$ cat config.mk
export PLATFORM = asap7
export DESIGN_NAME = uart_digit_rx
export DESIGN_NICKNAME = d
export VERILOG_FILES = /design/src/rtl/uart_digit_rx.sv
export SDC_FILE = /design/constraint.sdc
export NUM_CORES = 1
export LEC_CHECK = 0
export ABC_AREA = 1
export BUFFER_PORTS_ARGS = -buffer_cell BUFx2_ASAP7_75t_R
export CORE_ASPECT_RATIO = 0.5
export CORE_MARGIN = 1
export CORE_UTILIZATION = 64
export CORNER = TC
export DETAILED_ROUTE_END_ITERATION = 8
export PLACE_DENSITY = 0.95
export SLEW_MARGIN = 20
export SYNTH_ARGS = -nofsm -noshare
export SYNTH_HDL_FRONTEND = slang
export SYNTH_SLANG_ARGS = --single-unit
$ cat constraint.sdc
# times in ps, capacitances in fF
create_clock -name clk -period 635 [get_ports clk]
set_clock_uncertainty 15 [all_clocks]
set_input_delay 31.75 -clock clk [delete_from_list [all_inputs] [get_ports clk]]
set_output_delay 31.75 -clock clk [all_outputs]
set_load 2 [all_outputs]
$ cat src/rtl/uart_digit_rx.sv
// 8N1 UART receiver that decodes ASCII '0'-'9' into a 4-bit digit with a strobe.
// Define UART_RX_PARITY_EN to receive 8E1 frames with even-parity checking.
module uart_digit_rx #(
    parameter int CLKS_PER_BIT = 1406
) (
    input  logic       clk,
    input  logic       rst_n,
    input  logic       rx,
    output logic [7:0] byte_o,
    output logic       byte_valid,
    output logic [3:0] digit_o,
    output logic       digit_valid,
    output logic       frame_err,
    output logic       parity_err
);

    localparam int CNT_W = $clog2(CLKS_PER_BIT);
    localparam logic [CNT_W-1:0] HALF_LAST = CNT_W'(CLKS_PER_BIT / 2 - 1);
    localparam logic [CNT_W-1:0] FULL_LAST = CNT_W'(CLKS_PER_BIT - 1);

    typedef enum logic [2:0] {
        S_IDLE   = 3'd0,
        S_START  = 3'd1,
        S_DATA   = 3'd2,
        S_PARITY = 3'd3,
        S_STOP   = 3'd4,
        S_BREAK  = 3'd5
    } state_t;

    function automatic logic is_digit(input logic [7:0] b);
        return (b >= 8'h30) && (b <= 8'h39);
    endfunction

`ifdef UART_RX_PARITY_EN
    function automatic logic even_parity(input logic [7:0] b);
        return ^b;
    endfunction
`endif

    state_t             r_state;
    state_t             w_state_nxt;
    logic               r_sync1;
    logic               r_sync2;
    logic               w_rx_s;
    logic [CNT_W-1:0]   r_baud_cnt;
    logic [2:0]         r_bit_cnt;
    logic [7:0]         r_shift;
    logic               w_sample;
    logic [7:0]         w_byte_nxt;
    logic [3:0]         w_digit_nxt;
    logic               w_byte_valid_nxt;
    logic               w_digit_valid_nxt;
    logic               w_frame_err_nxt;
`ifdef UART_RX_PARITY_EN
    logic               r_par_bad;
    logic               w_parity_err_nxt;
`endif

    // Two-flop synchroniser for the asynchronous serial line; idles high.
    always_ff @(posedge clk or negedge rst_n) begin
        if (!rst_n) begin
            r_sync1 <= 1'b1;
            r_sync2 <= 1'b1;
        end else begin
            r_sync1 <= rx;
            r_sync2 <= r_sync1;
        end
    end

    assign w_rx_s = r_sync2;

    // Mid-bit strobe: half a bit into the start bit, a full bit thereafter.
    always_comb begin
        if (r_state == S_START) begin
            w_sample = (r_baud_cnt == HALF_LAST);
        end else begin
            w_sample = (r_baud_cnt == FULL_LAST);
        end
    end

    // Baud/bit counters, data shift register and parity tracking.
    always_ff @(posedge clk or negedge rst_n) begin
        if (!rst_n) begin
            r_baud_cnt <= {CNT_W{1'b0}};
            r_bit_cnt  <= 3'd0;
            r_shift    <= 8'h00;
`ifdef UART_RX_PARITY_EN
            r_par_bad  <= 1'b0;
`endif
        end else begin
            case (r_state)
                S_IDLE, S_BREAK: begin
                    r_baud_cnt <= {CNT_W{1'b0}};
                    r_bit_cnt  <= 3'd0;
                end
                S_DATA: begin
                    if (w_sample) begin
                        r_baud_cnt <= {CNT_W{1'b0}};
                        r_bit_cnt  <= r_bit_cnt + 3'd1;
                        r_shift    <= {w_rx_s, r_shift[7:1]};
                    end else begin
                        r_baud_cnt <= r_baud_cnt + CNT_W'(1);
                    end
                end
                S_START, S_PARITY, S_STOP: begin
                    if (w_sample) begin
                        r_baud_cnt <= {CNT_W{1'b0}};
`ifdef UART_RX_PARITY_EN
                        if (r_state == S_PARITY) begin
                            r_par_bad <= (w_rx_s != even_parity(r_shift));
                        end else begin
                            r_par_bad <= r_par_bad;
                        end
`endif
                    end else begin
                        r_baud_cnt <= r_baud_cnt + CNT_W'(1);
                    end
                end
                default: begin
                    r_baud_cnt <= {CNT_W{1'b0}};
                    r_bit_cnt  <= 3'd0;
                end
            endcase
        end
    end

    // FSM state register.
    always_ff @(posedge clk or negedge rst_n) begin
        if (!rst_n) begin
            r_state <= S_IDLE;
        end else begin
            r_state <= w_state_nxt;
        end
    end

    // FSM next-state logic.
    always_comb begin
        w_state_nxt = r_state;
        case (r_state)
            S_IDLE: begin
                if (!w_rx_s) begin
                    w_state_nxt = S_START;
                end else begin
                    w_state_nxt = S_IDLE;
                end
            end
            S_START: begin
                if (w_sample) begin
                    w_state_nxt = w_rx_s ? S_IDLE : S_DATA;
                end else begin
                    w_state_nxt = S_START;
                end
            end
            S_DATA: begin
                if (w_sample && (r_bit_cnt == 3'd7)) begin
`ifdef UART_RX_PARITY_EN
                    w_state_nxt = S_PARITY;
`else
                    w_state_nxt = S_STOP;
`endif
                end else begin
                    w_state_nxt = S_DATA;
                end
            end
            S_PARITY: begin
`ifdef UART_RX_PARITY_EN
                if (w_sample) begin
                    w_state_nxt = S_STOP;
                end else begin
                    w_state_nxt = S_PARITY;
                end
`else
                w_state_nxt = S_IDLE;
`endif
            end
            S_STOP: begin
                if (w_sample) begin
                    w_state_nxt = w_rx_s ? S_IDLE : S_BREAK;
                end else begin
                    w_state_nxt = S_STOP;
                end
            end
            S_BREAK: begin
                if (w_rx_s) begin
                    w_state_nxt = S_IDLE;
                end else begin
                    w_state_nxt = S_BREAK;
                end
            end
            default: w_state_nxt = S_IDLE;
        endcase
    end

    // FSM output decode: everything is decided at the stop-bit sample.
    always_comb begin
        w_byte_nxt        = byte_o;
        w_digit_nxt       = digit_o;
        w_byte_valid_nxt  = 1'b0;
        w_digit_valid_nxt = 1'b0;
        w_frame_err_nxt   = 1'b0;
`ifdef UART_RX_PARITY_EN
        w_parity_err_nxt  = 1'b0;
`endif
        if ((r_state == S_STOP) && w_sample) begin
            if (!w_rx_s) begin
                w_frame_err_nxt = 1'b1;
`ifdef UART_RX_PARITY_EN
            end else if (r_par_bad) begin
                w_parity_err_nxt = 1'b1;
`endif
            end else begin
                w_byte_nxt       = r_shift;
                w_byte_valid_nxt = 1'b1;
                // Low nibble of ASCII '0'..'9' is the digit value itself.
                if (is_digit(r_shift)) begin
                    w_digit_nxt       = r_shift[3:0];
                    w_digit_valid_nxt = 1'b1;
                end else begin
                    w_digit_valid_nxt = 1'b0;
                end
            end
        end else begin
            w_frame_err_nxt = 1'b0;
        end
    end

    // Registered outputs.
    always_ff @(posedge clk or negedge rst_n) begin
        if (!rst_n) begin
            byte_o      <= 8'h00;
            digit_o     <= 4'd0;
            byte_valid  <= 1'b0;
            digit_valid <= 1'b0;
            frame_err   <= 1'b0;
        end else begin
            byte_o      <= w_byte_nxt;
            digit_o     <= w_digit_nxt;
            byte_valid  <= w_byte_valid_nxt;
            digit_valid <= w_digit_valid_nxt;
            frame_err   <= w_frame_err_nxt;
        end
    end

`ifdef UART_RX_PARITY_EN
    // Registered parity error pulse.
    always_ff @(posedge clk or negedge rst_n) begin
        if (!rst_n) begin
            parity_err <= 1'b0;
        end else begin
            parity_err <= w_parity_err_nxt;
        end
    end
`else
    assign parity_err = 1'b0;
`endif

endmodule
# After elaboration in Yosys (flattened, before gate mapping)

Index checks and enable logic that the tools add are counted.

Output and inout bits: 16
Logic and storage cells: 54
Flip-flop bits (word level): 42
Bits of input ports: 3

Muxes and demuxes: 19
$add $sub $neg: 2
Reductions and logical operators: 10
Equality and inequality tests: 9
Order comparisons: 2
Bitwise gates (word level): 1

Operator list:

| operator                                                                             | count |
|---|---|
| 11-bit 2-to-1 mux                                                                    | 2 |
| 3-bit one-hot mux with 5 select lines                                                | 1 |
| 3-bit 2-to-1 mux                                                                     | 4 |
| 11-bit by 1-bit adder with 11-bit output (second input constant)                     | 1 |
| 11-bit by 10-bit equality test with 1-bit output (second input constant)             | 1 |
| 11-bit equality test (second input constant)                                         | 1 |
| 3-bit equality test (second input constant)                                          | 3 |
| 1-bit 2-to-1 mux                                                                     | 9 |
| 8-bit by 6-bit greater-or-equal comparator with 1-bit output (second input constant) | 1 |
| 8-bit by 6-bit less-or-equal comparator with 1-bit output (second input constant)    | 1 |
| 3-bit by 2-bit equality test with 1-bit output (second input constant)               | 2 |
| 3-bit one-hot mux with 2 select lines                                                | 1 |
| 2-bit AND reduction                                                                  | 3 |
| 2-bit 2-to-1 mux                                                                     | 2 |
| 4-bit OR reduction                                                                   | 1 |
| 3-bit by 1-bit adder with 3-bit output (second input constant)                       | 1 |
| 3-bit by 1-bit equality test with 1-bit output (second input constant)               | 1 |
| 1-bit logical AND                                                                    | 3 |
| 3-bit logical NOT                                                                    | 1 |
| 3-bit AND reduction                                                                  | 1 |
| 3-bit OR reduction                                                                   | 1 |
| 2-bit inequality test (second input constant)                                        | 1 |
| 1-bit NOT                                                                            | 1 |

# Depth between registers and ports, before layout

Gate-level depths: netlist of run 1.

Depth after elaboration: 5
Gate-level depth with buffers: 9
Depth with buffers taken out: 9

# Least setup slack after synthesis of run 1

No wires, ideal clock.

Kind: register to register
Start: reg r_baud_cnt[0]
End: reg r_shift[4]
Data arrival time: 260.1 ps
Cell stages (with the launch flop): 10
Setup time: 18.8 ps
Data required time: 601.2 ps
Slack: 341.1 ps
Path buffers: 1
Period minus slack after synthesis: 293.9 ps
Path through: DFFASRHQNx1 INVx2 NOR2x1 NAND3x1 AOI21x1 NAND2x2 NOR2x2 BUFx6f NAND2x1 OA21x2

Cells in the longest elaborated chain, start to end: 3
Elaborated cells on any way between the ends: 4
Those cells by class: eq/ne (2); mux (1); reduce/logical (1)

Ends and longest elaborated chain:

| item                                                                                            | line   | RTL |
|---|---|---|
| start: declaration                                                                              | 45     | `logic [CNT_W-1:0] r_baud_cnt;` |
| start signal: assignment                                                                        | 84     | `r_baud_cnt <= {CNT_W{1'b0}};` |
| start signal: assignment                                                                        | 93     | `r_baud_cnt <= {CNT_W{1'b0}};` |
| start signal: assignment                                                                        | 98     | `r_baud_cnt <= {CNT_W{1'b0}};` |
| 11-bit equality test / 11-bit by 10-bit equality test with 1-bit output (equally long branches) | 77, 75 |  |
| 1-bit 2-to-1 mux (*)                                                                            | 74     | `if (r_state == S_START) begin` |
| 2-bit AND reduction (no source line) (*)                                                        | -      |  |
| end signal: assignment                                                                          | 100    | `r_shift <= {w_rx_s, r_shift[7:1]};` |
| end: declaration                                                                                | 47     | `logic [7:0] r_shift;` |

Every way passes the cells marked *; elsewhere a longest branch is shown, timed or not.
A chain may end at the register's enable or synchronous reset.

# Final worst setup path of run 1

Start: reg r_state[0]
End: reg r_baud_cnt[10]

Cells in the longest elaborated chain, start to end: 4
Elaborated cells on any way between the ends: 8
Those cells by class: eq/ne (4); mux (3); reduce/logical (1)

Ends and longest elaborated chain:

| item                                           | line    | RTL |
|---|---|---|
| start: declaration                             | 40      | `state_t r_state;` |
| start signal: assignment                       | 132     | `r_state <= w_state_nxt;` |
| 3-bit by 1-bit equality test with 1-bit output | 74, 91  |  |
| 1-bit 2-to-1 mux                               | 74      |  |
| 11-bit 2-to-1 mux                              | 97, 106 |  |
| 11-bit 2-to-1 mux (*)                          | -       |  |
| end signal: assignment                         | 93      |  |
| end signal: assignment                         | 98      |  |
| end signal: assignment                         | 107     | `r_baud_cnt <= {CNT_W{1'b0}};` |

Marked as above.

==> results of run 1 <==
-- cells by family (layout without fill, tap and decap cells) --
family | after synthesis | after routing | synth area share, %
buffers and inverters | 52 | 78 | 8.590
DFF | 42 | 42 | 49.37
and+or+nand+nor | 90 | 90 | 28.16
other | 2 | 43 | 0.2712
AOI/OAI and AO/OA | 40 | 40 | 13.11
xor gates and xnor gates | 1 | 1 | 0.4973
-- worst paths after layout --
| check | slack [ps] | start | to | cells after the start |
|---|---|---|---|---|
| max in group asynchronous | 534 | rst_n | r_sync1 | 3 |
| min | 0.5 | rst_n | byte_valid | 3 |
| max reg2reg | 309 | r_state[0] | r_baud_cnt[10] | 9 |
| max | 309 | r_state[0] | r_baud_cnt[10] | 9 |
| min reg2reg | 30 | r_sync1 | r_sync2 | 1 |
| min in group clk | 4 | rx | r_sync1 | 4 |
-- layout by cell type (no fill, tap or decap), drive strengths merged --
cell	synthesis	routed
OR3	5	5
AND3	14	14
INV	48	50
OA21	4	4
AOI21	3	3
TIELO	1	1
BUF	4	28
TIEHI	1	42
OR4	2	2
NAND2	35	35
OAI21	16	16
AO21	16	16
DFFASRHQN	42	42
NOR2	21	21
XNOR2	1	1
AND2	5	5
AOI221	1	1
NAND3	8	8
-- per-stage QoR --
| stage | util, % | cells |
|---|---|---|
| after floorplan | - | 268 |
| after global placement | 73.84 | 318 |
| after CTS | 76.01 | 330 |
| final | 76.01 | 330 |
| after detailed placement | 73.84 | 318 |
| after global routing | 76.01 | 330 |
-- metal layers --
layer / vias up / wire, um / share of wire (%)
M6: 0 / 0 / 0
M7: - / 0 / 0
M2: 1115 / 161 / 33
M5: 0 / 10 / 2.0
M4: 21 / 51 / 10
M1: 787 / - / -
M3: 145 / 264 / 54
-- cell type report --
type,instances,area (um2)
fillers,192,11.65
multi-input cells,131,13.47
clock buffers,6,0.5686
repair buffers,22,1.618
tie cells,43,1.881
well taps,36,1.050
flip-flops and latches,42,15.92
clock inverters,2,0.1895
inverters,48,2.202
-- worst max-delay path, cell delays in order (launching register included) --
cell	delay (ps)
DFFASRHQNx1	81
INVx3	15
AND3x4	32
INVx4	10
OAI21x1	23
INVx1	23
NOR2x2	20
NOR2x1	44
OAI21x1	24
AOI21x1	17
-- registers in the layout, indices dropped and copies added, names as in the netlist, 3 cells and up --
signal      flops
byte_o          8
digit_o         4
r_baud_cnt     11
r_bit_cnt       3
r_shift         8
r_state         3
-- report_power, final --
| group | switching [mW] | leakage [nW] | internal (mW) |
|---|---|---|---|
| sequential | 0.0000968 | 6.17 | 0.0444 |
| clock | 0.0274 | 0.878 | 0.0164 |
| combinational | 0.00385 | 19.8 | 0.000711 |
| total | 0.0313 | 26.9 | 0.0615 |
-- timing repair --
action	4_1_cts	5_1_grt
resized for setup	0	0
setup buffers	0	0
hold endpoints to repair	41	0
hold buffers	4	0
==> flow_metrics.env, run 1 <==
export IMPL_ios=19
export IMPL_ys_flop_type="DFFASRHQNx1"
export IMPL_setup_viol=0
export IMPL_leakage_nw=26.87
export IMPL_fp_dieW_um=12.04
export IMPL_synth_avg_cell_area_um2=0.1421
export IMPL_layout_drive_gt1_share_pct=17.69
export IMPL_holdWs_ps=0.4829
export IMPL_power_per_cell_area_mw_per_mm2=2516
export IMPL_fin_total_pwr_mw=0.09286
export IMPL_ys_top_cells_by_area="DFFASRHQNx1, NAND2x1, INVx1"
export IMPL_worst_pin_slew_ps=126.2
export IMPL_syn_inst=227
export IMPL_cts_made_buffers=5
export IMPL_die_h_um=7.020
export IMPL_synth_commonest_cells="INVx1, DFFASRHQNx1, NAND2x1, NOR2x1"
export IMPL_avgViaCountPerCell=6.267
export IMPL_nNetsFinal=296
export IMPL_ys_ff_latch=42
export IMPL_cts_root_buf="BUFx2"
export IMPL_worstSetupEndpointType="register"
export IMPL_finalSetupTns_ps=0
export IMPL_hpwlAfterDp_um=370.7
export IMPL_required_ps=657
export IMPL_setup_worst_path_class="reg -> reg"
export IMPL_slew_headroom_pct=60.55
export IMPL_cap_violations=0
export IMPL_grtUsagem4_pct=2.233
export IMPL_drc=0
export IMPL_grt_pass1_wl_um=849
export IMPL_clockBufferDepth=2
export IMPL_place_gp_congestion=0.5776
export IMPL_die_area_um2=84.51
export IMPL_fin_ws_ps=308.9
export IMPL_period_minus_slack_ps=326.1
export IMPL_first_iter_violations=35
export IMPL_synth_most_common_cell="INVx1"
export IMPL_clk_pin_slew_ps=42
export IMPL_h_tree_depth=2
export IMPL_grt_overflow=0
export IMPL_initial_core_util_pct=66.43
export IMPL_core_um2=48.55
export IMPL_port_buffers=17
export IMPL_max_freq_mhz=3067
export IMPL_vias=2068
export IMPL_peakVddDrop_uv=1317
export IMPL_hp_class="in -> async"
export IMPL_wl_per_cell_um=1.479
export IMPL_area_growth_syn_to_layout_pct=14.42
export IMPL_grt_usage_pct=7.516
export IMPL_cp_start_kind="register"
export IMPL_slew_violations=0
export IMPL_rsz0062_at_grt="no"
export IMPL_hold_violations=0
export IMPL_status="finished clean"
export IMPL_cts_num_sinks=42
export IMPL_diodes=0
export IMPL_grt_max_degree=43
export IMPL_worstPathArrival_ps=348
export IMPL_synth_seq_area_share_pct=49.37
export IMPL_post_place_ws_ps=317.0
export IMPL_design_area_um2=36.90
export IMPL_clkLatencyLatePin_ps=57
export IMPL_placedInstanceArea_um2=35.85
export IMPL_drt_total_wl_um=488
export IMPL_grt_busiest_layer="M3"
export IMPL_worstPathMaxFanout=11
export IMPL_synth_area_um2=32.25
export IMPL_use_m3_pct=17.15
export IMPL_synth_top_cell_by_area="DFFASRHQNx1"
export IMPL_yosysUniqueCellTypes=28
export IMPL_cts_tree="done"
export IMPL_async_flop_share_pct=100.0
export IMPL_first_global_vias=1996
export IMPL_period_share_pct=51.35
export IMPL_rows=18
export IMPL_ant_nets=0
export IMPL_yosysWarnings=1
export IMPL_m2_usage_pct=15.45
export IMPL_first_pass_iters=3
export IMPL_yosys_area_top_type_share_pct=49.37
(Power assumes the default switching activity.)
==> run 2: changes to the inputs <==
--- a/config.mk
+++ b/config.mk
@@ -9,10 +9,10 @@
 export BUFFER_PORTS_ARGS = -buffer_cell BUFx2_ASAP7_75t_R
 export CORE_ASPECT_RATIO = 0.5
 export CORE_MARGIN = 1
-export CORE_UTILIZATION = 64
+export CORE_UTILIZATION = 54
 export CORNER = TC
 export DETAILED_ROUTE_END_ITERATION = 8
-export PLACE_DENSITY = 0.95
+export PLACE_DENSITY = 0.88
 export SLEW_MARGIN = 20
 export SYNTH_ARGS = -nofsm -noshare
 export SYNTH_HDL_FRONTEND = slang
==> constraint.sdc (replaced) <==
# times in ps, capacitances in fF
create_clock -name clk -period 270 [get_ports clk]
set_clock_uncertainty 15 [all_clocks]
set_input_delay 13.5 -clock clk [delete_from_list [all_inputs] [get_ports clk]]
set_output_delay 13.5 -clock clk [all_outputs]
set_load 2 [all_outputs]
==> flow_metrics.env, run 2 (same netlist as run 1, synthesis figures left out) <==
export IMPL_holdWs_ps=5.635
export IMPL_worstHoldPathCells=5
export IMPL_final_cell_mix="INVx1, DFFASRHQNx1, TIEHIx1, BUFx3, BUFx2"
export IMPL_drt_total_wl_um=656
export IMPL_slew_violations=0
export IMPL_worst_pin_slew_ps=181.9
export IMPL_worstPathMaxFanout=7
export IMPL_hpwlAfterDp_um=398.3
export IMPL_cp_start_kind="register"
export IMPL_cts_root_buf="BUFx4"
export IMPL_area_growth_syn_to_layout_pct=32.96
export IMPL_seq_area_um2=15.92
export IMPL_rsz0062_at_grt="yes"
export IMPL_die_h_um=7.465
export IMPL_grt_overflow=0
export IMPL_worstPathArrival_ps=326
export IMPL_first_pass_iters=4
export IMPL_fin_ws_ps=-31.57
export IMPL_grt_pass1_wl_mm=1.041
export IMPL_peakVddDrop_uv=3904
export IMPL_multi_input_area_um2=14.46
export IMPL_vias=2383
export IMPL_post_place_ws_ps=-20.79
export IMPL_worstSetupEndpointType="register"
export IMPL_place_gp_congestion=0.6004
export IMPL_die_area_um2=96.52
export IMPL_wl_per_cell_um=1.708
export IMPL_power_frac_comb_pct=5.7
export IMPL_setup_worst_path_class="reg -> reg"
export IMPL_avgViaCountPerCell=6.206
export IMPL_port_buffers=17
export IMPL_cap_violations=0
export IMPL_grt_max_degree=41
export IMPL_power_internal_mw=0.1502
export IMPL_first_iter_violations=63
export IMPL_period_minus_slack_ps=301.6
export IMPL_fin_total_pwr_mw=0.2197
export IMPL_violations="negative setup slack"
export IMPL_core_um2=55.68
export IMPL_clk_pin_slew_ps=27
export IMPL_hold_violations=0
export IMPL_holdPathEnd="r_sync1"
export IMPL_leakage_nw=39.63
export IMPL_reg2reg_slack_ps=-32
export IMPL_worst_r2r_endpoint="digit_o[2]"
export IMPL_fp_dieW_um=12.93
export IMPL_hp_class="in -> reg"
export IMPL_max_freq_mhz=3316
export IMPL_drc=0
export IMPL_nNetsFinal=348
export IMPL_clkLatencyLatePin_ps=57
export IMPL_crit_start="r_state[0]"
export IMPL_placedInstanceArea_um2=39.13
export IMPL_cts_made_buffers=5
export IMPL_p_clk_share_pct=46.3
export IMPL_grt_usage_pct=8.331
export IMPL_seqPwrFrac_pct=47.9
export IMPL_regMostFlops="r_baud_cnt"
export IMPL_design_area_um2=42.88
export IMPL_required_ps=294
export IMPL_status="finished, violations left"
export IMPL_p_switching_mw=0.06944
export IMPL_power_per_cell_area_mw_per_mm2=5124
export IMPL_initial_core_util_pct=57.92
export IMPL_min_delay_start="rx"
export IMPL_diodes=0
export IMPL_cts_num_sinks=42
export IMPL_largest_register_ffs=11
export IMPL_swShare_pct=31.61
export IMPL_ant_nets=0
export IMPL_top_regs="r_baud_cnt x11, byte_o x8, r_shift x8"
export IMPL_period_share_pct=111.7
export IMPL_h_tree_depth=2
export IMPL_r2r_start="r_state[0]"
export IMPL_first_global_vias=2246
export IMPL_rr_worst_depth=9
export IMPL_clockBufferDepth=2
export IMPL_cts_tree="done"
export IMPL_layout_drive_gt1_share_pct=35.55
export IMPL_finalSetupTns_ps=-760.5
export IMPL_rows=19
export IMPL_setup_viol=39
export IMPL_ios=19
export IMPL_slew_headroom_pct=43.16
export IMPL_nFillCells=209
run 2: changes by cell type in the layout (fill, tap and decap cells not counted), moves of 3 or more:
| cell | delta |
|---|---|
| BUFx2 | +3 |
| BUFx3 | +38 |
| BUFx4 | +5 |
| BUFx6f | +8 |
| NAND2x1 | -5 |
| NAND2x2 | +5 |
| NOR2x1 | -8 |
| NOR2x2 | +8 |
run 2: cell type report:
| cell class | count | area share (%) |
|---|---|---|
| sequential | 42 | 37.13 |
| multi-input combinational | 131 | 33.73 |
| tap | 38 | 2.584 |
| inverter | 48 | 5.202 |
| clock inverter | 1 | 0.1700 |
| tie | 43 | 4.386 |
| timing repair buffer | 74 | 15.27 |
| clock buffer | 7 | 1.530 |
run 2: worst max-delay path by stage:
stage	slack, ps	end	depth (start not counted)
5_1_grt	-41	digit_o[2]	9
3_3_place_gp	-12	r_shift[1]	9
4_1_cts	-20	r_shift[7]	9
2_1_floorplan	-23	byte_o[0]	8
6_report	-32	digit_o[2]	9
3_5_place_dp	-21	r_shift[7]	9
run 2: timing repair:
action                     CTS  global route
hold buffers                10             0
setup endpoints to repair   36            40
pin swaps                   14             9
cloned                       2             0
hold endpoints to repair    41             0
resized for setup           18             6
setup buffers                8             5
run 2: power by group through the flow:
stage,Sequential [mW],Combinational (mW),Clock [mW]
floorplan,0.109,0.00556,0
global placement,0.109,0.00959,0
detailed placement,0.109,0.00970,0
CTS,0.105,0.0121,0.101
global route,0.105,0.0135,0.109
finish,0.105,0.0126,0.102
run 2: worst max-delay path: stages, from the launching register on:
cell and delay [ps]:
DFFASRHQNx1 75, INVx3 17, AND3x4 34, OAI21x1 14, NAND2x1 23, NOR2x2 22, BUFx6f 23, NAND3x2 29
OAI21x1 16, NAND2x1 13
run 2: per-layer routing:
layer | GRT usage [%] | routed length [um] | vias up
M7 | 0 | 0 | -
M6 | 0 | 0 | 0
M5 | 2.720 | 16 | 0
M4 | 2.453 | 71 | 17
M3 | 17.72 | 360 | 166
M2 | 17.73 | 208 | 1310
M1 | - | - | 890
run 2: stage by stage:
step	instances	utilization [%]
floorplan	268	-
detailed placement	352	70.28
finish	384	77.01
global placement	352	70.28
CTS	379	75.67
global route	384	77.01
==> run 3: changes to the inputs <==
--- a/config.mk
+++ b/config.mk
@@ -13,6 +13,7 @@
 export CORNER = TC
 export DETAILED_ROUTE_END_ITERATION = 8
 export PLACE_DENSITY = 0.88
+export SKIP_CTS_REPAIR_TIMING = 1
 export SLEW_MARGIN = 20
 export SYNTH_ARGS = -nofsm -noshare
 export SYNTH_HDL_FRONTEND = slang
==> flow_metrics.env, run 3 (same netlist as run 1, synthesis figures left out) <==
export IMPL_violations="negative setup slack"
export IMPL_required_ps=294
export IMPL_cts_num_sinks=42
export IMPL_vias=2353
export IMPL_final_common_cell="INVx1"
export IMPL_rows=19
export IMPL_fin_total_pwr_mw=0.2177
export IMPL_fin_ws_ps=-33.02
export IMPL_clockBufferDepth=2
export IMPL_hpwlAfterDp_um=398.3
export IMPL_fp_dieW_um=12.93
export IMPL_slew_violations=0
export IMPL_top_regs="r_baud_cnt x11, byte_o x8, r_shift x8"
export IMPL_cap_violations=0
export IMPL_area_growth_syn_to_layout_pct=29.88
export IMPL_path_delay_family="simple AND/OR/NAND/NOR gates"
export IMPL_setup_worst_path_class="reg -> reg"
export IMPL_largest_register_ffs=11
export IMPL_first_iter_violations=64
export IMPL_nNetsFinal=340
export IMPL_cts_tree="done"
export IMPL_drt_total_wl_um=640
export IMPL_die_h_um=7.465
export IMPL_max_freq_mhz=3300
export IMPL_cts_made_buffers=5
export IMPL_cp_start_kind="register"
export IMPL_h_tree_depth=2
export IMPL_ios=19
export IMPL_initial_core_util_pct=57.92
export IMPL_status="finished, violations left"
export IMPL_clk_pin_slew_ps=22
export IMPL_wl_per_cell_um=1.702
export IMPL_utilization_pct=75.23
export IMPL_clkLatencyLatePin_ps=57
export IMPL_regMostFlops="r_baud_cnt"
export IMPL_drc=0
export IMPL_grt_pass1_wl_um=906
export IMPL_hp_class="in -> async"
export IMPL_port_buffers=17
export IMPL_peakVddDrop_uv=4171
export IMPL_grt_overflow=0
export IMPL_path_buf_inv=2
export IMPL_nFillCells=219
export IMPL_power_per_cell_area_mw_per_mm2=5198
export IMPL_period_share_pct=112.2
export IMPL_grt_max_degree=43
export IMPL_place_gp_congestion=0.6004
export IMPL_worstPathMaxFanout=8
export IMPL_worst_pin_slew_ps=127.6
export IMPL_place_inst=352
export IMPL_cp_slowest_stage_delay_ps=71
export IMPL_first_global_vias=2054
export IMPL_period_minus_slack_ps=303.0
export IMPL_rsz0062_at_grt="yes"
export IMPL_final_cell_mix="INVx1, DFFASRHQNx1, TIEHIx1, BUFx3"
export IMPL_fin_cells=376
export IMPL_cts_root_buf="BUFx4"
export IMPL_diodes=0
export IMPL_leakage_nw=37.69
export IMPL_worstPathArrival_ps=327
export IMPL_layout_drive_gt1_share_pct=32.54
export IMPL_cp_cell_sequence="INVx1, NAND2x1, NAND3x1, AOI21x1, NAND2x2, NOR2x2, BUFx6f, NOR2x1, AO21x1"
export IMPL_hold_violations=0
export IMPL_avgViaCountPerCell=6.258
export IMPL_setup_viol=39
export IMPL_critPathSlowestCell="DFFASRHQNx1"
export IMPL_slew_headroom_pct=60.12
export IMPL_die_area_um2=96.52
export IMPL_core_um2=55.68
export IMPL_first_pass_iters=6
export IMPL_grt_usage_pct=7.107
export IMPL_ant_nets=0
export IMPL_worstSetupEndpointType="register"
[run 3: worst min-delay path, stage by stage]
cell and delay [ps]:
BUFx2 13, BUFx2 16, BUFx2 16, BUFx2 48
[run 3: area by class of cell]
class	count	area, um2	area share [%]
multi-input cells	131	14.23	33.97
repair buffers	66	5.817	13.89
well taps	38	1.108	2.645
clock buffers	7	0.6561	1.566
clock inverters	1	0.07290	0.1740
inverters	48	2.202	5.256
tie cells	43	1.881	4.490
flip-flops and latches	42	15.92	38.01
[run 3: final timing paths]
kind	from	to	slack, ps	cells after the start
min	rst_n	r_baud_cnt[0]	5	4
min in group clk	rx	r_sync1	7	5
max	r_baud_cnt[7]	r_shift[7]	-33	9
max in group asynchronous	rst_n	r_baud_cnt[3]	141	5
max reg2reg	r_baud_cnt[7]	r_shift[7]	-33	9
min reg2reg	r_sync1	r_sync2	31	1
[run 3: per-stage QoR]
stage               worst slack (ps)  area [um2]  TNS [ps]  hold slack, ps
floorplan                     -22.51       34.18    -443.7          -28.17
global placement              -12.44       39.13    -235.0           4.050
detailed placement            -20.79       39.13    -393.7           4.158
CTS                           -22.61       39.86    -434.8          -60.87
global route                  -37.99       41.89     -1079           4.275
finish                        -33.02       41.89    -839.6           4.793
[run 3: layer usage]
layer	GRT usage, %	wire length [um]
M7	0	0
M6	0	0
M5	2.332	11
M4	2.245	77
M3	14.33	338
M2	15.94	213
[run 3: where the power goes]
part / switching [mW] / internal, mW / total [mW]
Sequential: 0.000211 / 0.105 / 0.105
Combinational: 0.00984 / 0.00241 / 0.0123
Clock: 0.0578 / 0.0424 / 0.100
Total: 0.0678 / 0.150 / 0.218
